This design was run with a modified .lib file in place of the original IHP SG13G2 PDK's. Gate delays, capacitances and power were changed (see the excerpt below), so these are not the results of the original IHP SG13G2. The PDK's .lef, .gds and wire RC files are unchanged.

### src/rtl/reg_map.sv
// ---------------------------------------------------------------------------
// reg_map
//
// Purpose:
//   Memory-mapped configuration and status register block for the USI serial
//   peripheral. It sits between the system bus and the protocol control unit.
//   It holds the mode select, clock divider, protocol parameter word and TX
//   data word. It also exposes the RX buffer word and the error status to the
//   bus, and flags any bus access to an unmapped address.
//
// Register map (byte offsets, full 32-bit compare, word aligned only):
//   0x00  mode_sel     RW  bits[1:0], reads zero-extended
//   0x04  clkdiv       RW
//   0x08  parameters   RW
//   0x0C  tx_data      RW
//   0x10  buffer_read  RO  (writes silently ignored)
//   0x14  error_reg    RO  (writes silently ignored)
//
// Ports:
//   CLK                 in   system clock, rising edge
//   nRST                in   asynchronous active-low reset
//   bpif_wen            in   bus write enable
//   bpif_ren            in   bus read enable
//   bpif_addr[31:0]     in   bus byte address
//   bpif_wdata[31:0]    in   bus write data
//   bpif_strobe[3:0]    in   byte-lane enables, bit i -> wdata[8i+7:8i]
//   bpif_rdata[31:0]    out  combinational read data (0 when ren=0)
//   bpif_error          out  registered one-cycle pulse after unmapped access
//   bpif_request_stall  out  always 0, every access completes in its cycle
//   ctrl_unit_error     in   error indication from the control unit
//   mode_sel[1:0]       out  protocol mode select
//   clkdiv[31:0]        out  clock divider value
//   parameters[31:0]    out  protocol parameter word
//   tx_data[31:0]       out  transmit data word
//   error_reg[31:0]     out  registered error status {31'b0, ctrl_unit_error}
//   buffer_read[31:0]   in   RX buffer word from the control unit
// ---------------------------------------------------------------------------
module reg_map (
    input  logic        CLK,
    input  logic        nRST,
    input  logic        bpif_wen,
    input  logic        bpif_ren,
    input  logic [31:0] bpif_addr,
    input  logic [31:0] bpif_wdata,
    input  logic [3:0]  bpif_strobe,
    output logic [31:0] bpif_rdata,
    output logic        bpif_error,
    output logic        bpif_request_stall,
    input  logic        ctrl_unit_error,
    output logic [1:0]  mode_sel,
    output logic [31:0] clkdiv,
    output logic [31:0] parameters,
    output logic [31:0] tx_data,
    output logic [31:0] error_reg,
    input  logic [31:0] buffer_read
);

    localparam logic [31:0] ADDR_MODE_SEL   = 32'h0000_0000;
    localparam logic [31:0] ADDR_CLKDIV     = 32'h0000_0004;
    localparam logic [31:0] ADDR_PARAMETERS = 32'h0000_0008;
    localparam logic [31:0] ADDR_TX_DATA    = 32'h0000_000C;
    localparam logic [31:0] ADDR_BUFFER     = 32'h0000_0010;
    localparam logic [31:0] ADDR_ERROR      = 32'h0000_0014;

    logic [1:0]  r_mode_sel;
    logic [31:0] r_clkdiv;
    logic [31:0] r_parameters;
    logic [31:0] r_tx_data;
    logic [31:0] r_error_reg;
    logic        r_bus_error;

    logic        w_sel_mode_sel;
    logic        w_sel_clkdiv;
    logic        w_sel_parameters;
    logic        w_sel_tx_data;
    logic        w_sel_buffer;
    logic        w_sel_error;
    logic        w_mapped;
    logic        w_access;
    logic [31:0] w_rdata;

    // Replaces only the strobe-enabled byte lanes of a register image.
    function automatic logic [31:0] mergeLanes(
        input logic [31:0] oldValue,
        input logic [31:0] newValue,
        input logic [3:0]  strobe
    );
        logic [31:0] result;
        result = oldValue;
        for (int lane = 0; lane < 4; lane++) begin
            if (strobe[lane]) begin
                result[lane*8 +: 8] = newValue[lane*8 +: 8];
            end
        end
        return result;
    endfunction

    // Full 32-bit address compare, so misaligned offsets such as 0x05 fall
    // through to unmapped along with everything outside the map.
    assign w_sel_mode_sel   = (bpif_addr == ADDR_MODE_SEL);
    assign w_sel_clkdiv     = (bpif_addr == ADDR_CLKDIV);
    assign w_sel_parameters = (bpif_addr == ADDR_PARAMETERS);
    assign w_sel_tx_data    = (bpif_addr == ADDR_TX_DATA);
    assign w_sel_buffer     = (bpif_addr == ADDR_BUFFER);
    assign w_sel_error      = (bpif_addr == ADDR_ERROR);

    assign w_mapped = w_sel_mode_sel | w_sel_clkdiv | w_sel_parameters |
                      w_sel_tx_data  | w_sel_buffer | w_sel_error;
    assign w_access = bpif_wen | bpif_ren;

    // Writable configuration registers. A write with strobe 0 leaves every
    // lane alone, which naturally gives "no change" without special casing.
    always_ff @(posedge CLK or negedge nRST) begin
        if (!nRST) begin
            r_mode_sel   <= 2'b00;
            r_clkdiv     <= 32'h0;
            r_parameters <= 32'h0;
            r_tx_data    <= 32'h0;
        end else if (bpif_wen) begin
            if (w_sel_mode_sel && bpif_strobe[0]) begin
                r_mode_sel <= bpif_wdata[1:0];
            end
            if (w_sel_clkdiv) begin
                r_clkdiv <= mergeLanes(r_clkdiv, bpif_wdata, bpif_strobe);
            end
            if (w_sel_parameters) begin
                r_parameters <= mergeLanes(r_parameters, bpif_wdata, bpif_strobe);
            end
            if (w_sel_tx_data) begin
                r_tx_data <= mergeLanes(r_tx_data, bpif_wdata, bpif_strobe);
            end
        end
    end

    // Error status is a plain one-cycle-delayed copy of the control unit flag,
    // deliberately non-sticky so software sees the live condition.
    always_ff @(posedge CLK or negedge nRST) begin
        if (!nRST) begin
            r_error_reg <= 32'h0;
        end else begin
            r_error_reg <= {31'b0, ctrl_unit_error};
        end
    end

    // Bus error is re-evaluated every edge, so it stays high for exactly one
    // cycle per offending access unless unmapped accesses arrive back to back.
    always_ff @(posedge CLK or negedge nRST) begin
        if (!nRST) begin
            r_bus_error <= 1'b0;
        end else begin
            r_bus_error <= w_access & ~w_mapped;
        end
    end

    // Read mux is purely combinational, so a simultaneous write shows the
    // pre-write register contents in the same cycle.
    always_comb begin
        w_rdata = 32'h0;
        if (bpif_ren) begin
            unique case (1'b1)
                w_sel_mode_sel:   w_rdata = {30'b0, r_mode_sel};
                w_sel_clkdiv:     w_rdata = r_clkdiv;
                w_sel_parameters: w_rdata = r_parameters;
                w_sel_tx_data:    w_rdata = r_tx_data;
                w_sel_buffer:     w_rdata = buffer_read;
                w_sel_error:      w_rdata = r_error_reg;
                default:          w_rdata = 32'h0;
            endcase
        end
    end

    assign bpif_rdata         = w_rdata;
    assign bpif_error         = r_bus_error;
    assign bpif_request_stall = 1'b0;

    assign mode_sel   = r_mode_sel;
    assign clkdiv     = r_clkdiv;
    assign parameters = r_parameters;
    assign tx_data    = r_tx_data;
    assign error_reg  = r_error_reg;

endmodule

### config.mk
export PLATFORM = ihp-sg13g2
export DESIGN_NAME = reg_map
export DESIGN_NICKNAME = d
export VERILOG_FILES = /design/src/rtl/reg_map.sv
export SDC_FILE = /design/constraint.sdc
export NUM_CORES = 1
export LEC_CHECK = 0
export BUFFER_PORTS_ARGS = -buffer_cell sg13g2_buf_2
export CORE_MARGIN = 30
export CORE_UTILIZATION = 30
export DETAILED_ROUTE_END_ITERATION = 6
export LIB_FILES = /design/modified/sg13g2_stdcell_typ_1p20V_25C.lib
export PLACE_DENSITY = 0.61
export SYNTH_ARGS = -nofsm -noshare
export SYNTH_HDL_FRONTEND = slang
export SYNTH_SLANG_ARGS = --single-unit
### constraint.sdc
create_clock -name CLK -period 2.65 [get_ports CLK]
set_input_delay 0.53 -clock CLK [delete_from_list [all_inputs] [get_ports CLK]]
set_output_delay 0.53 -clock CLK [all_outputs]
set_load 0.005 [all_outputs]
### ihp-sg13g2_excerpts/config.mk
# Excerpt of ihp-sg13g2/config.mk
# The design's config.mk overrides what is set with ?=.
export DONT_USE_CELLS += \
sg13g2_lgcp_1 \
sg13g2_sighold \
sg13g2_slgcp_1 \
sg13g2_dfrbp_2
export IO_PLACER_V ?= Metal2
export IO_PLACER_H ?= Metal3
export MIN_ROUTING_LAYER    ?= Metal2
export MAX_ROUTING_LAYER    ?= Metal5
### ihp-sg13g2_excerpts/tech.lef
# Excerpt of ihp-sg13g2/lef/sg13g2_tech.lef
LAYER Metal1
  TYPE ROUTING ;
  DIRECTION HORIZONTAL ;
  PITCH 0.42 ;
  WIDTH 0.16 ;
END Metal1
LAYER Metal2
  TYPE ROUTING ;
  DIRECTION VERTICAL ;
  PITCH 0.48 ;
  WIDTH 0.20 ;
END Metal2
LAYER Metal3
  TYPE ROUTING ;
  DIRECTION HORIZONTAL ;
  PITCH 0.42 ;
  WIDTH 0.20 ;
END Metal3
LAYER Metal4
  TYPE ROUTING ;
  DIRECTION VERTICAL ;
  PITCH 0.48 ;
  WIDTH 0.20 ;
END Metal4
LAYER Metal5
  TYPE ROUTING ;
  DIRECTION HORIZONTAL ;
  PITCH 0.42 ;
  WIDTH 0.20 ;
END Metal5
# Excerpt of ihp-sg13g2/lef/sg13g2_stdcell.lef
SITE CoreSite
  CLASS CORE ;
  SIZE 0.48 BY 3.78 ;
END CoreSite
### ihp-sg13g2_excerpts/setRC.tcl
# Excerpt of ihp-sg13g2/setRC.tcl
# kohm/um and pF/um, for estimates until the routed wires are extracted.
set_layer_rc -layer Metal2 -resistance 2.53519E-03 -capacitance 1.69121E-04
set_layer_rc -layer Metal3 -resistance 1.54329E-03 -capacitance 1.82832E-04
set_layer_rc -layer Metal4 -resistance 6.31424E-04 -capacitance 1.66454E-04
set_layer_rc -layer Metal5 -resistance 6.84051E-04 -capacitance 8.57431E-05
set_wire_rc -signal -resistance 2.07259E-03 -capacitance 1.73072E-04
set_wire_rc -clock -resistance 2.48603E-03 -capacitance 1.44812E-04
### ihp-sg13g2_excerpts/modified/cells.lib
/* Modified .lib (not the original IHP SG13G2 values) */
/* An excerpt, not the whole library; the values are the modified ones that the flow read. It holds,
   for a selection of cell families, the type with the most instances after synthesis (run 1). It
   also covers part of the worst setup path after synthesis (run 1). Some of that path's arcs have
   their delay table, with only the index points near the path's slews and loads. Of an arc's
   conditions, only those that set its delay on the path are kept. Further tables are examples, with
   their first few index points only. Other cells, attributes and tables are omitted. */
/* /design/modified/sg13g2_stdcell_typ_1p20V_25C.lib (modified) */
library (sg13g2_stdcell_typ_1p20V_25C) {
  delay_model : table_lookup;
  capacitive_load_unit (1,pf);
  leakage_power_unit : "1pW";
  time_unit : "1ns";
  voltage_unit : "1V";
  input_threshold_pct_fall : 50;
  input_threshold_pct_rise : 50;
  nom_voltage : 1.2;
  output_threshold_pct_fall : 50;
  output_threshold_pct_rise : 50;
  slew_lower_threshold_pct_fall : 20;
  slew_lower_threshold_pct_rise : 20;
  slew_upper_threshold_pct_fall : 80;
  slew_upper_threshold_pct_rise : 80;
  power_lut_template (POWER_7x7ds1) {
    variable_1 : input_transition_time;
    variable_2 : total_output_net_capacitance;
  }
  lu_table_template (TIMING_DELAY_7x7ds1) {
    variable_1 : input_net_transition;
    variable_2 : total_output_net_capacitance;
  }
  power_lut_template (passive_POWER_7x1ds1) {
    variable_1 : input_transition_time;
  }
  cell (sg13g2_a22oi_1) {
    area : 10.8486;
    cell_leakage_power : 262.455;
    pin (Y) {
      direction : "output";
      function : "!((A1*A2)+(B1*B2))";
      max_capacitance : 0.3;
      timing () {
        related_pin : "B1";
        timing_sense : negative_unate;
        timing_type : combinational;
        when : "(A1 * !A2)";
        cell_rise (TIMING_DELAY_7x7ds1) {
          index_1 ("0.0186, 0.0966");
          index_2 ("0.001, 0.0234");
          values ( \
            "0.104902, 0.348284", \
            "0.161172, 0.414418" \
          );
        }
      }
    }
    pin (A1) {
      direction : "input";
      capacitance : 0.00316568;
    }
    pin (A2) {
      direction : "input";
      capacitance : 0.0031576;
    }
    pin (B1) {
      direction : "input";
      capacitance : 0.00309863;
    }
    pin (B2) {
      direction : "input";
      capacitance : 0.0030757;
    }
  }
  cell (sg13g2_and2_1) {
    area : 9.072;
    cell_leakage_power : 191.278;
    pin (X) {
      direction : "output";
      function : "(A*B)";
      max_capacitance : 0.3;
      timing () {
        related_pin : "A";
        timing_sense : positive_unate;
        timing_type : combinational;
        cell_rise (TIMING_DELAY_7x7ds1) {
          index_1 ("0.0186, 0.0966");
          index_2 ("0.001, 0.0234");
          values ( \
            "0.0769051, 0.156695", \
            "0.114245, 0.195164" \
          );
        }
      }
    }
    pin (A) {
      direction : "input";
      capacitance : 0.00251713;
    }
    pin (B) {
      direction : "input";
      capacitance : 0.00251076;
    }
  }
  cell (sg13g2_buf_1) {
    area : 7.2576;
    cell_leakage_power : 124.658;
    pin (X) {
      direction : "output";
      function : "A";
      max_capacitance : 0.3;
      timing () {
        related_pin : "A";
        timing_sense : positive_unate;
        timing_type : combinational;
        cell_rise (TIMING_DELAY_7x7ds1) {
          index_1 ("0.0186, 0.0966, 0.174");
          index_2 ("0.039, 0.0648, 0.108");
          values ( \
            "0.293948, 0.427015, 0.649293", \
            "0.356819, 0.489677, 0.712294", \
            "0.396535, 0.529616, 0.751936" \
          );
        }
      }
      internal_power () {
        related_pin : "A";
        rise_power (POWER_7x7ds1) {
          index_1 ("0.0186, 0.0966, 0.174");
          index_2 ("0.001, 0.0234, 0.039");
          values ( \
            "0.00331436, 0.00355216, 0.00354606", \
            "0.00315697, 0.00335188, 0.00339643", \
            "0.003179, 0.00332199, 0.00332699" \
          );
        }
      }
    }
    pin (A) {
      direction : "input";
      capacitance : 0.00187861;
    }
  }
  cell (sg13g2_dfrbpq_1) {
    area : 48.9888;
    cell_leakage_power : 1021.03;
    pin (Q) {
      direction : "output";
      function : "IQ";
      max_capacitance : 0.3;
      timing () {
        related_pin : "CLK";
        timing_sense : non_unate;
        timing_type : rising_edge;
        cell_rise (TIMING_DELAY_7x7ds1) {
          index_1 ("0.0186, 0.0966, 0.174");
          index_2 ("0.001, 0.0234, 0.039");
          values ( \
            "0.151623, 0.214909, 0.256926", \
            "0.188067, 0.251911, 0.29404", \
            "0.212965, 0.276693, 0.318811" \
          );
        }
      }
    }
    pin (CLK) {
      direction : "input";
      capacitance : 0.00221574;
      internal_power () {
        rise_power (passive_POWER_7x1ds1) {
          index_1 ("0.0186, 0.0966");
          values ( \
            "0.00706995, 0.00682272" \
          );
        }
      }
    }
    pin (D) {
      direction : "input";
      capacitance : 0.0011357;
    }
    pin (RESET_B) {
      direction : "input";
      capacitance : 0.00406933;
    }
    ff (IQ,IQN) {
      clear : "RESET_B'";
      clocked_on : "CLK";
      next_state : "D";
    }
  }
  cell (sg13g2_inv_1) {
    area : 5.4432;
    cell_leakage_power : 71.1936;
    pin (Y) {
      direction : "output";
      function : "!(A)";
      max_capacitance : 0.3;
      timing () {
        related_pin : "A";
        timing_sense : negative_unate;
        timing_type : combinational;
        cell_rise (TIMING_DELAY_7x7ds1) {
          index_1 ("0.0186, 0.0966");
          index_2 ("0.001, 0.0234");
          values ( \
            "0.0304358, 0.125647", \
            "0.0589534, 0.188521" \
          );
        }
      }
    }
    pin (A) {
      direction : "input";
      capacitance : 0.00192119;
    }
  }
  cell (sg13g2_mux2_1) {
    area : 18.144;
    cell_leakage_power : 310.387;
    pin (X) {
      direction : "output";
      function : "(!S*A0)+(S*A1)";
      max_capacitance : 0.3;
      timing () {
        related_pin : "S";
        timing_sense : negative_unate;
        timing_type : combinational;
        when : "(A0 * !A1)";
        cell_fall (TIMING_DELAY_7x7ds1) {
          index_1 ("0.0966, 0.174, 0.3294");
          index_2 ("0.001, 0.0234, 0.039");
          values ( \
            "0.283787, 0.392695, 0.452506", \
            "0.318889, 0.427602, 0.487659", \
            "0.36924, 0.478109, 0.538001" \
          );
        }
      }
      internal_power () {
        related_pin : "S";
        rise_power (POWER_7x7ds1) {
          index_1 ("0.0186, 0.0966, 0.174");
          index_2 ("0.001, 0.0234");
          values ( \
            "0.00635374, 0.00662016", \
            "0.0062898, 0.00654271", \
            "0.00626796, 0.00647131" \
          );
        }
      }
    }
    pin (A0) {
      direction : "input";
      capacitance : 0.00214102;
    }
    pin (A1) {
      direction : "input";
      capacitance : 0.00222115;
    }
    pin (S) {
      direction : "input";
      capacitance : 0.00388874;
    }
  }
  cell (sg13g2_nand3_1) {
    area : 9.072;
    cell_leakage_power : 200.525;
    pin (Y) {
      direction : "output";
      function : "!(A*B*C)";
      max_capacitance : 0.3;
      timing () {
        related_pin : "A";
        timing_sense : negative_unate;
        timing_type : combinational;
        cell_rise (TIMING_DELAY_7x7ds1) {
          index_1 ("0.0186, 0.0966");
          index_2 ("0.001, 0.0234");
          values ( \
            "0.0453449, 0.158215", \
            "0.0872507, 0.234291" \
          );
        }
      }
    }
    pin (A) {
      direction : "input";
      capacitance : 0.0024766;
    }
    pin (B) {
      direction : "input";
      capacitance : 0.00258816;
    }
    pin (C) {
      direction : "input";
      capacitance : 0.00256209;
    }
  }
  cell (sg13g2_nor4_2) {
    area : 21.7728;
    cell_leakage_power : 355.172;
    pin (Y) {
      direction : "output";
      function : "!(A+B+C+D)";
      max_capacitance : 0.6;
      timing () {
        related_pin : "A";
        timing_sense : negative_unate;
        timing_type : combinational;
        cell_rise (TIMING_DELAY_7x7ds1) {
          index_1 ("0.0186, 0.0966");
          index_2 ("0.001, 0.0468");
          values ( \
            "0.11454, 0.397697", \
            "0.14076, 0.424484" \
          );
        }
      }
    }
    pin (A) {
      direction : "input";
      capacitance : 0.00437675;
    }
    pin (B) {
      direction : "input";
      capacitance : 0.00434504;
    }
    pin (C) {
      direction : "input";
      capacitance : 0.00431077;
    }
    pin (D) {
      direction : "input";
      capacitance : 0.00420582;
    }
  }
  cell (sg13g2_o21ai_1) {
    area : 9.072;
    cell_leakage_power : 217.821;
    pin (Y) {
      direction : "output";
      function : "!((A1+A2)*B1)";
      max_capacitance : 0.3;
      timing () {
        related_pin : "A1";
        timing_sense : negative_unate;
        timing_type : combinational;
        cell_rise (TIMING_DELAY_7x7ds1) {
          index_1 ("0.0186, 0.0966, 0.174");
          index_2 ("0.001, 0.0234, 0.039");
          values ( \
            "0.0955833, 0.319787, 0.473307", \
            "0.136348, 0.366126, 0.520051", \
            "0.162854, 0.405784, 0.560273" \
          );
        }
      }
    }
    pin (A1) {
      direction : "input";
      capacitance : 0.00296696;
    }
    pin (A2) {
      direction : "input";
      capacitance : 0.00293973;
    }
    pin (B1) {
      direction : "input";
      capacitance : 0.00282447;
    }
  }
  cell (sg13g2_or2_1) {
    area : 9.072;
    cell_leakage_power : 202.215;
    pin (X) {
      direction : "output";
      function : "(A+B)";
      max_capacitance : 0.3;
      timing () {
        related_pin : "B";
        timing_sense : positive_unate;
        timing_type : combinational;
        cell_rise (TIMING_DELAY_7x7ds1) {
          index_1 ("0.0966, 0.174");
          index_2 ("0.001, 0.0234, 0.039");
          values ( \
            "0.107956, 0.190859, 0.245199", \
            "0.134741, 0.218697, 0.272835" \
          );
        }
      }
    }
    pin (A) {
      direction : "input";
      capacitance : 0.0017775;
    }
    pin (B) {
      direction : "input";
      capacitance : 0.00165393;
    }
  }
  cell (sg13g2_tielo) {
    area : 7.2576;
    cell_leakage_power : 89.6644;
    pin (L_LO) {
      direction : "output";
      function : "0";
    }
  }
}
The following results are with the modified .lib, not the original.
Word level (Yosys, flattened, before mapping)

Index checks and enable logic that the tools add are counted.
W data, S select, Z words.

Flip-flop bits (word level): 100
Output and inout bits: 164

Equality and inequality tests: 5
Mux-type cells: 2
Bitwise operators: 8
Reductions and logical operators: 15

Operator list:

| cell                  | number |
|---|---|
| $pmux W32 S6          | 1 |
| $eq A32 B4 Y1 const B | 2 |
| $eq A32 B5 Y1 const B | 2 |
| $reduce_and A3 Y1     | 12 |
| $eq A32 B3 Y1 const B | 1 |
| $logic_not A32 Y1     | 1 |
| $mux W32              | 1 |
| $or A1 B1 Y1          | 6 |
| $reduce_and A2 Y1     | 1 |
| $and A1 B1 Y1         | 1 |
| $logic_and A1 B1 Y1   | 1 |
| $not A1 Y1            | 1 |

Longest topological paths before layout

Gate-level depths: netlist (run 1).

Word-level depth: 8
Gate-level depth with buffers: 7

Worst setup path before layout (run 1)

OpenSTA, ideal clock, no wires.

Kind: input to output
Start point: in bpif_addr[3]
End point: out bpif_rdata[10]
Data arrival time: 1.786 ns
Required time: 2.120 ns
Slack: 0.334 ns
Cell stages on the path: 6
Cells stage by stage: buf_4 buf_1 mux2_1 a22oi_1 or2_1 a21oi_1

Cells in the longest elaborated chain, start to end: 3
Elaborated cells on any way between the ends: 8
Those cells by class: 5 x eq/ne; 2 x mux; 1 x reduce/logical

RTL lines:

| what                                        | line | text |
|---|---|---|
| start: declaration                          | 43   | `input logic [31:0] bpif_addr,` |
| $eq A32 B5 Y1, or another cell as far along | 105  | `assign w_sel_error = (bpif_addr == ADDR_ERROR);` |
| $pmux W32 S6 *                              | 160  | `unique case (1'b1)` |
| $mux W32 *                                  | 159  | `if (bpif_ren) begin` |
| end: declaration                            | 46   | `output logic [31:0] bpif_rdata,` |

Mark *: on every way between the ends. The rest lies on a longest branch, timed or not.

Worst setup path in the final report (run 1)

Start point: in bpif_addr[8]
End point: out bpif_rdata[30]

The elaborated chain is that of the path after synthesis.

The excerpt's cells in the synthesized netlist (run 1)

Instances and area:

| cell                          | number | area of all instances (µm²) |
|---|---|---|
| mux2_1                        | 133    | 2413.2 |
| dfrbpq_1                      | 100    | 4898.9 |
| buf_1                         | 55     | 399.2 |
| a22oi_1                       | 33     | 358.0 |
| nand3_1                       | 31     | 281.2 |
| or2_1                         | 30     | 272.2 |
| nor4_2                        | 11     | 239.5 |
| inv_1                         | 5      | 27.2 |
| and2_1                        | 3      | 27.2 |
| o21ai_1                       | 1      | 9.1 |
| tielo                         | 1      | 7.3 |
| types not in the excerpt (14) | 86     | 958.0 |
| total                         | 489    | 9890.9 |

Cell delays on the worst setup path before layout (run 1)

OpenSTA, ideal clock, no wires.

Kind: input to output
Input arrival: 0.5300 ns

Arcs:

| cell    | timing arc | edges      | input transition (ns) | fanout | load capacitance (pF) | cell delay (ns) | output arrival (ns) |
|---|---|---|---|---|---|---|---|
| buf_4   | A->X       | rise->rise | 0.0000                | 10     | 0.0268                | 0.1516          | 0.6816 |
| buf_1   | A->X       | rise->rise | 0.0796                | 10     | 0.0392                | 0.3444          | 1.0260 |
| mux2_1  | S->X       | rise->fall | 0.3103                | 1      | 0.0030                | 0.3726          | 1.3986 |
| a22oi_1 | B1->Y      | fall->rise | 0.0586                | 1      | 0.0017                | 0.1414          | 1.5400 |
| or2_1   | B->X       | rise->rise | 0.1393                | 1      | 0.0030                | 0.1304          | 1.6703 |
| a21oi_1 | A1->Y      | rise->fall | 0.0352                | 1      | 0.0050                | 0.1161          | 1.7864 |

Data arrival time: 1.7864 ns
Required time: 2.1200 ns
Slack: 0.3336 ns

The following results are with the modified .lib, not the original.
==> flow_metrics.py, run 1 <==
metrics = {
    "finish": {
        "final_core_util_pct": 43.8,
        "drive_gt1_share_pct": 44.4,
        "syn2layout_area_growth_pct": 42.2,
        "fill_cells": 1950,
        "fin_area_um2": 14100,
        "layout.nets": 929,
        "antenna_cells": 0,
        "regArea_um2": 4900,
        "multi_input_area_um2": 4410,
    },
    "clocking": {
        "cts_buffers": 17,
        "tritoncts": "built",
        "clk_latency_ns": 0.56,
        "cts-root-buf": "buf_8",
        "h-tree-depth": 4,
        "path_clk_slew_ns": 0.06,
        "clock-sinks": 100,
        "hold_buffers": 0,
        "clockBufferDepth": 2,
    },
    "hold_path": {
        "min_from": "ctrl_unit_error",
        "holdCritPathClass": "in -> reg",
    },
    "timing": {
        "tightest_slew_ns": 0.394,
        "finClkSkew_ns": 0,
        "finalWorstSetupSlack_ns": -0.203,
        "grt_setup_unrepaired": "true",
        "finalSetupViolations": 31,
        "timing.fmax_mhz": 350,
        "maxSlewViolCount": 0,
        "slew-limit-headroom_pct": 84.3,
        "post-route-period-util_pct": 108,
        "drv_fanout": 1,
        "post-route-min-period_ns": 2.85,
        "final_hold_viol_count": 0,
        "finalSetupTns_ns": -3.94,
    },
    "logic_synthesis": {
        "yosys.area.top_type": "dfrbpq_1",
        "yosysWarningCount": 1,
        "yosys-top-cells-area": "dfrbpq_1, mux2_1, buf_1",
        "syn_avg_cell_area_um2": 20.2,
        "synth_cells": 489,
        "synthesis.area_um2": 9890,
        "yosysSeqAreaShare_pct": 49.5,
        "ys_ff_latch": 100,
        "synth_cell_types": 25,
        "synth_top_cell_area_share_pct": 49.5,
    },
    "worst_setup_path": {
        "start_kind": "primary input",
        "critPathMaxStageDelay_ns": 0.36,
        "crit_chain": "buf_2 > nor4_2 > nand4_1 > buf_2 > buf_8 > or2_1 > a21oi_2 > buf_2",
        "path_buf_inv": 4,
        "path_max_fanout": 5,
        "arrival_ns": 2.32,
        "cp_slowest_cell": "buf_2",
        "worstSetupPathType": "in -> out",
        "cpMostUsedCell": "buf_2",
        "r2r_start": "clkdiv[24]$_DFFE_PN0P_",
        "worst_path_dominant_cell_family": "buffers and inverters",
        "ff2ff_setup_slack_ns": 2.11,
        "critPathLaunch": "bpif_addr[8]",
        "cp.required_ns": 2.12,
        "cp-end-kind": "output port",
    },
    "global_route": {
        "grt_pass1_wl_mm": 44.2,
        "globalRouteOverflowTotal": 0,
        "grt_start_max_net_pins": 17,
        "antenna_found_initial": 0,
        "grt_use_total_pct": 7.14,
        "first_global_vias": 5217,
    },
    "detailed_routing": {
        "drc": 0,
        "vias_per_cell": 5.59,
        "wire_per_inst_um": 38.3,
        "firstDrtPassIters": 4,
        "drt_iter0_drc": 210,
        "final_antenna_net_count": 0,
        "vias": 4659,
        "wirelength_mm": 32.0,
    },
    "floorplan": {
        "die_x_um": 242,
        "core_um2": 32100,
        "die_h_um": 242,
        "ios": 269,
        "die_area_um2": 58400,
        "rows": 47,
        "taps": 0,
        "initial_core_util_pct": 30.8,
    },
    "run": {
        "cap_viol_max_count": 0,
    },
    "placed_design": {
        "port_buffers": 236,
        "dp_slack_ns": -0.400,
        "postPlaceCellArea_um2": 12400,
        "post-dp-hpwl_mm": 26.8,
        "gp_congestion": 0.629,
    },
    "outcome": {
        "violations": "fanout limit, setup timing",
        "status": "complete, but fails checks",
    },
    "power_and_ir_drop": {
        "p_total_mw": 2.40,
        "power_density_nw_per_um2": 171,
        "peakVddDrop_v": 0.00485,
        "power.leakage_nw": 1880,
    },
}
-- layout make-up --
class	instances	area share, %
Timing Repair Buffer	362	25.9
Inverter	5	0.193
Clock buffer	29	6.10
Multi-Input combinational cell	306	31.3
Sequential cell	100	34.8
Tie cell	32	1.65
-- synth_stat cells (all sizes together) --
| library cell | instances |
|---|---|
| a21oi | 30 |
| tielo | 1 |
| o21ai | 1 |
| nor4 | 20 |
| nand2 | 9 |
| buf | 77 |
| or2 | 30 |
| nand3 | 31 |
| a21o | 1 |
| and3 | 2 |
| mux2 | 133 |
| nor2 | 3 |
| nand2b | 1 |
| dfrbpq | 100 |
| nand4 | 4 |
| and2 | 3 |
| and4 | 1 |
| inv | 5 |
| nor3 | 1 |
| a22oi | 33 |
| nor2b | 3 |
-- layer usage --
layer / wire, um / part of all wire [%] / vias up / global-route usage, %
Metal5: 0 / 0 / - / 0
Metal4: 513 / 1.6 / 0 / 0
Metal3: 16200 / 51 / 50 / 13.1
Metal2: 15300 / 48 / 2142 / 15.6
Metal1: - / - / 2467 / -
-- power breakdown --
group | internal [mW] | switching, mW | total [mW]
combinational | 0.0499 | 0.0788 | 0.129
clock | 0.586 | 0.391 | 0.979
sequential | 1.29 | 0.000455 | 1.29
-- cell usage in the layout (no fill, tap or decap) --
master	n
buf_2	271
mux2_1	133
dfrbpq_1	100
buf_1	69
a22oi_1	33
tielo	32
nand3_1	31
or2_1	30
a21oi_2	29
buf_8	24
buf_16	19
nor4_2	14
nand2_1	9
buf_4	8
nor4_1	6
inv_1	5
nand4_1	4
nor2b_1	2
nor2_1	2
and2_1	2
and3_1	2
nor3_2	1
nor2b_2	1
and2_2	1
and4_2	1
a21oi_1	1
nor2_2	1
o21ai_1	1
a21o_1	1
nand2b_1	1
-- per-stage QoR --
step,cells,hold slack [ns]
6_report,834,0.0971
5_1_grt,834,0.0375
4_1_cts,830,0.0592
3_5_place_dp,788,0.381
3_3_place_gp,788,0.380
2_1_floorplan,520,0.377
-- kinds of logic (layout without fill, tap and decap cells) --
logic type	Yosys count	after routing	share of synthesized area [%]
compound gates	65	65	6.59
flops	100	100	49.5
mux	133	133	24.4
buf+inv	82	396	7.87
simple gates	108	108	11.5
other cells	1	32	0.0734
-- final timing paths --
| check | to | cells after the start |
|---|---|---|
| setup reg to reg | clkdiv[24]$_DFFE_PN0P_ | 1 |
| hold / removal | error_reg[0]$_DFF_PN0_ | 1 |
| hold reg to reg | clkdiv[30]$_DFFE_PN0P_ | 1 |
| min in group asynchronous | parameters[3]$_DFFE_PN0P_ | 1 |
| max in group asynchronous | tx_data[14]$_DFFE_PN0P_ | 3 |
| setup / recovery | bpif_rdata[30] | 8 |
-- what timing repair did --
action                                  in CTS  in global routing
setup buffers                               14                  5
endpoints found under the setup margin      32                 99
resized for setup                           74                 19
pin swaps                                   23                 11
Note: power is estimated with default switching activity, not from simulation.
==> run 2, diff against run 1 <==
RECOVER_POWER = 50   (was default)
The following results are with the modified .lib, not the original.
==> run 2 against run 1 <==
Net effect: the run still ends with fanout limit, setup timing unresolved; die area did not move; clock-buffer cell count unchanged; global-route usage stayed put; critical path depth did not move; sequential share of layout area grew 0.22 points; via count up 0.15%; first-iteration DRC count rose by 10%; utilization down 0.27 points; critical endpoint unchanged.
==> flow_metrics.py, run 2 (synthesis results as in run 1) <==
metrics = {
    "timing": {
        "grt_setup_unrepaired": "true",
        "tightest_slew_ns": 0.470,
        "post-route-min-period_ns": 2.89,
        "finalWorstSetupSlack_ns": -0.237,
        "slew-limit-headroom_pct": 81.3,
        "finClkSkew_ns": 0,
        "hold_ws_ns": 0.100,
        "post-route-period-util_pct": 109,
        "finalSetupViolations": 32,
        "final_hold_viol_count": 0,
        "drv_fanout": 1,
        "timing.fmax_mhz": 346,
        "maxSlewViolCount": 0,
    },
    "worst_setup_path": {
        "path_max_fanout": 5,
        "worstSetupPathType": "in -> out",
        "arrival_ns": 2.36,
        "worst_path_dominant_cell_family": "buffers and inverters",
        "cpMostUsedCell": "buf_2",
        "crit_chain": "buf_2 > nor4_2 > nand4_1 > buf_2 > buf_8 > or2_1 > a21oi_2 > buf_2",
        "cp-end-kind": "output port",
        "ff2ff_setup_slack_ns": 2.11,
        "cp.required_ns": 2.12,
        "cp-endpoint": "bpif_rdata[30]",
        "cp_slowest_cell": "buf_2",
        "path_buf_inv": 4,
        "path_depth": 8,
        "critPathMaxStageDelay_ns": 0.36,
        "r2r_start": "clkdiv[24]$_DFFE_PN0P_",
        "critPathLaunch": "bpif_addr[8]",
        "start_kind": "primary input",
        "r2r_cells": 1,
        "r2r-end": "clkdiv[24]$_DFFE_PN0P_",
    },
    "global_route": {
        "first_global_vias": 5217,
        "antenna_found_initial": 0,
        "grt_use_total_pct": 7.14,
        "globalRouteOverflowTotal": 0,
        "grt_start_max_net_pins": 17,
        "grt_pass1_wl_mm": 44.2,
    },
    "placed_design": {
        "gp_congestion": 0.629,
        "post-dp-hpwl_mm": 26.8,
        "port_buffers": 236,
    },
    "detailed_routing": {
        "vias": 4666,
        "final_antenna_net_count": 0,
        "wirelength_mm": 32.0,
        "vias_per_cell": 5.59,
        "firstDrtPassIters": 4,
        "wire_per_inst_um": 38.3,
        "wl_metal3_mm": 16.1,
        "wirelength_metal2_mm": 15.3,
        "metal4WireLength_um": 504,
        "drt_iter0_drc": 231,
        "drc": 0,
    },
    "outcome": {
        "status": "complete, but fails checks",
        "violations": "fanout limit, setup timing",
    },
    "finish": {
        "regArea_um2": 4900,
        "fill_cells": 1975,
        "layout_commonest_cell": "buf_2",
        "layout.nets": 929,
        "layout_common_cells": "buf_2, mux2_1, buf_1",
        "antenna_cells": 0,
        "drive_gt1_share_pct": 38.6,
        "multi_input_area_um2": 4410,
        "syn2layout_area_growth_pct": 41.4,
    },
    "clocking": {
        "cts_buffers": 17,
        "tritoncts": "built",
        "hold_buffers": 0,
        "h-tree-depth": 4,
        "clockBufferDepth": 2,
        "path_clk_slew_ns": 0.06,
        "clock-sinks": 100,
        "clk_latency_ns": 0.56,
        "cts-root-buf": "buf_8",
    },
    "hold_path": {
        "min_from": "ctrl_unit_error",
        "holdCritPathClass": "in -> reg",
    },
    "power_and_ir_drop": {
        "peakVddDrop_v": 0.00479,
        "p_clk_share_pct": 40.7,
        "p_total_mw": 2.40,
        "power_density_nw_per_um2": 172,
        "switching_share_pct": 19.6,
        "power.leakage_nw": 1880,
        "p_switching_mw": 0.470,
        "internal_power_mw": 1.93,
        "combPwrFrac_pct": 5.4,
        "seqPwrFrac_pct": 53.9,
    },
    "floorplan": {
        "die_area_um2": 58400,
        "die_h_um": 242,
        "initial_core_util_pct": 30.8,
        "ios": 269,
        "rows": 47,
        "die_x_um": 242,
        "taps": 0,
        "core_um2": 32100,
    },
    "run": {
        "cap_viol_max_count": 0,
    },
}
[run 2: metal layers]
layer	track usage [%]	up-vias	part of all wire [%]
Metal5	0	-	0.041
Metal4	0	3	1.6
Metal3	13.1	53	51
Metal2	15.6	2146	48
Metal1	-	2464	-
[run 2: power by group through the flow]
stage	logic [mW]	clock network, mW	registers [mW]
2_1_floorplan	0.0395	0	1.32
3_5_place_dp	0.115	0	1.32
3_3_place_gp	0.114	0	1.32
6_report	0.129	0.978	1.29
4_1_cts	0.124	1.00	1.29
5_1_grt	0.145	1.06	1.29
[run 2: how the worst min path moves through the flow]
| stage | end | slack [ns] | cells after the start |
|---|---|---|---|
| 2_1_floorplan | mode_sel[0]$_DFFE_PN0P_ | 0.38 | 1 |
| 3_3_place_gp | tx_data[13]$_DFFE_PN0P_ | 0.38 | 1 |
| 3_5_place_dp | tx_data[13]$_DFFE_PN0P_ | 0.38 | 1 |
| 4_1_cts | error_reg[0]$_DFF_PN0_ | 0.06 | 1 |
| 5_1_grt | error_reg[0]$_DFF_PN0_ | 0.04 | 1 |
| 6_report | error_reg[0]$_DFF_PN0_ | 0.10 | 1 |
[run 2: cell type report]
class | instances | share of cell area (%)
sequential | 100 | 35.0
multi-input combinational | 306 | 31.5
timing repair buffer | 362 | 25.4
inverter | 5 | 0.195
clock buffer | 29 | 6.14
tie | 32 | 1.66
[run 2: per-stage QoR]
| step | setup slack (ns) | cell area (um2) | setup TNS, ns | utilization, % | std cells |
|---|---|---|---|---|---|
| 2_1_floorplan | 0.334 | 10100 | 0 | - | 520 |
| 3_3_place_gp | -0.384 | 12400 | -36.92 | 38.5 | 788 |
| 3_5_place_dp | -0.400 | 12400 | -35.62 | 38.5 | 788 |
| 4_1_cts | -0.215 | 13900 | -5.34 | 43.2 | 830 |
| 5_1_grt | -0.369 | 14000 | -9.40 | 43.5 | 834 |
| 6_report | -0.237 | 14000 | -5.01 | 43.5 | 834 |
[run 2: repair_timing]
| action | 4_1_cts | 5_1_grt |
|---|---|---|
| endpoints found under the hold margin | 0 | 0 |
| setup buffers | 14 | 5 |
| gates cloned | 0 | 0 |
| setup endpoints to repair | 32 | 99 |
| resized for setup | 74 | 19 |
| pin swaps | 23 | 11 |
==> run 3, diff against run 2 <==
CORE_UTILIZATION = 33   (was 30)
PLACE_DENSITY = 0.65   (was 0.61)
The following results are with the modified .lib, not the original.
==> run 3 against run 2 <==
Net effect: clock power is 0.9% higher; hold slack got worse by 0.012 ns; via count up 0.24%; routed wire length shrank 0.97%; clock skew is the same; global-route usage increased by 0.41 points; largest cell class unchanged; register-to-register slack about the same; clock-buffer cell count stayed put; non-clock buffer count is 12 lower; the flow still finishes with violations (fanout limit, setup timing); power up 0.25%; critical endpoint is now bpif_rdata[22].
==> flow_metrics.py, run 3 (synthesis results as in run 1) <==
metrics = {
    "finish": {
        "drive_gt1_share_pct": 41.2,
        "antenna_cells": 0,
        "fin_area_um2": 13800,
        "layout_common_cells": "buf_2, mux2_1, dfrbpq_1",
        "syn2layout_area_growth_pct": 39.2,
        "layout.nets": 917,
        "fill_cells": 1760,
        "layout_commonest_cell": "buf_2",
    },
    "clocking": {
        "path_clk_slew_ns": 0.06,
        "h-tree-depth": 4,
        "cts-root-buf": "buf_8",
        "clock-sinks": 100,
        "clockBufferDepth": 2,
        "clk_latency_ns": 0.56,
        "hold_buffers": 0,
        "cts_buffers": 17,
        "tritoncts": "built",
    },
    "timing": {
        "timing.fmax_mhz": 350,
        "post-route-min-period_ns": 2.85,
        "final_hold_viol_count": 0,
        "drv_fanout": 1,
        "grt_setup_unrepaired": "true",
        "maxSlewViolCount": 0,
        "finalWorstSetupSlack_ns": -0.204,
        "slew-limit-headroom_pct": 83.2,
        "tightest_slew_ns": 0.422,
        "post-route-period-util_pct": 108,
        "finalSetupTns_ns": -3.30,
        "finClkSkew_ns": 0,
        "finalSetupViolations": 32,
        "hold_ws_ns": 0.0886,
    },
    "detailed_routing": {
        "firstDrtPassIters": 4,
        "wire_per_inst_um": 38.5,
        "drc": 0,
        "final_antenna_net_count": 0,
        "drt_iter0_drc": 248,
        "vias_per_cell": 5.69,
        "vias": 4677,
        "wirelength_mm": 31.6,
    },
    "floorplan": {
        "die_area_um2": 54400,
        "initial_core_util_pct": 33.7,
        "ios": 269,
        "die_x_um": 233,
        "rows": 45,
        "taps": 0,
        "die_h_um": 233,
        "core_um2": 29400,
    },
    "worst_setup_path": {
        "cp.required_ns": 2.12,
        "worstSetupPathType": "in -> out",
        "start_kind": "primary input",
        "arrival_ns": 2.32,
        "path_max_fanout": 4,
        "cp-end-kind": "output port",
    },
    "placed_design": {
        "post-dp-hpwl_mm": 26.2,
        "port_buffers": 236,
        "postPlaceCellArea_um2": 12300,
        "gp_congestion": 0.619,
    },
    "run": {
        "cap_viol_max_count": 0,
    },
    "global_route": {
        "antenna_found_initial": 0,
        "grt_pass1_wl_mm": 43.8,
        "first_global_vias": 5184,
        "grt_use_total_pct": 7.55,
        "grt_start_max_net_pins": 17,
        "globalRouteOverflowTotal": 0,
    },
    "outcome": {
        "violations": "fanout limit, setup timing",
        "status": "complete, but fails checks",
    },
    "power_and_ir_drop": {
        "power_density_nw_per_um2": 175,
        "p_total_mw": 2.41,
        "power.leakage_nw": 1630,
        "peakVddDrop_v": 0.00401,
    },
    "hold_path": {
        "holdCritPathClass": "in -> reg",
    },
}
[run 3: layout make-up]
class,instances,area (um2),area share [%]
sequential,100,4900,35.6
multi-input combinational,306,4390,31.9
timing repair buffer,350,3360,24.4
clock buffer,29,858,6.23
tie,32,232,1.69
inverter,5,27.2,0.198
[run 3: critical path: stages]
cell	delay (ns)
buf_16	0.10
nor4_2	0.24
nand4_1	0.37
buf_2	0.34
buf_8	0.20
or2_1	0.15
a21oi_2	0.15
buf_2	0.24
[run 3: report_power, final]
group,total (mW),internal [mW],switching [mW]
sequential,1.29,1.29,0.000493
clock,0.987,0.587,0.398
combinational,0.126,0.0458,0.0797
total,2.41,1.93,0.479
[run 3: final timing paths]
path,end,cells past startpoint,from,slack [ns]
max in group asynchronous,tx_data[29]$_DFFE_PN0P_,3,nRST,1.09
setup reg to reg,mode_sel[1]$_DFFE_PN0P_,1,mode_sel[1]$_DFFE_PN0P_,2.12
hold reg to reg,clkdiv[7]$_DFFE_PN0P_,1,clkdiv[7]$_DFFE_PN0P_,0.39
setup / recovery,bpif_rdata[22],8,bpif_addr[6],-0.20
hold / removal,error_reg[0]$_DFF_PN0_,1,ctrl_unit_error,0.09
min in group asynchronous,tx_data[10]$_DFFE_PN0P_,1,nRST,0.52
[run 3: metal layers]
layer	GRT usage, %	wire (um)
Metal5	0	0
Metal4	0	455
Metal3	13.1	15200
Metal2	17.5	16000
[run 3: repair_timing]
action                     in CTS  in global routing
pin swaps                      17                  6
setup endpoints to repair      32                 85
setup buffers                   9                  2
gates resized for setup        51                 28
[run 3: per-stage QoR]
stage | std cells | worst slack [ns] | util, %
after floorplan | 520 | 0.334 | -
after global placement | 783 | -0.316 | 42.0
after detailed placement | 783 | -0.364 | 42.0
after CTS | 820 | -0.240 | 46.2
after global routing | 822 | -0.376 | 46.8
final | 822 | -0.204 | 46.8
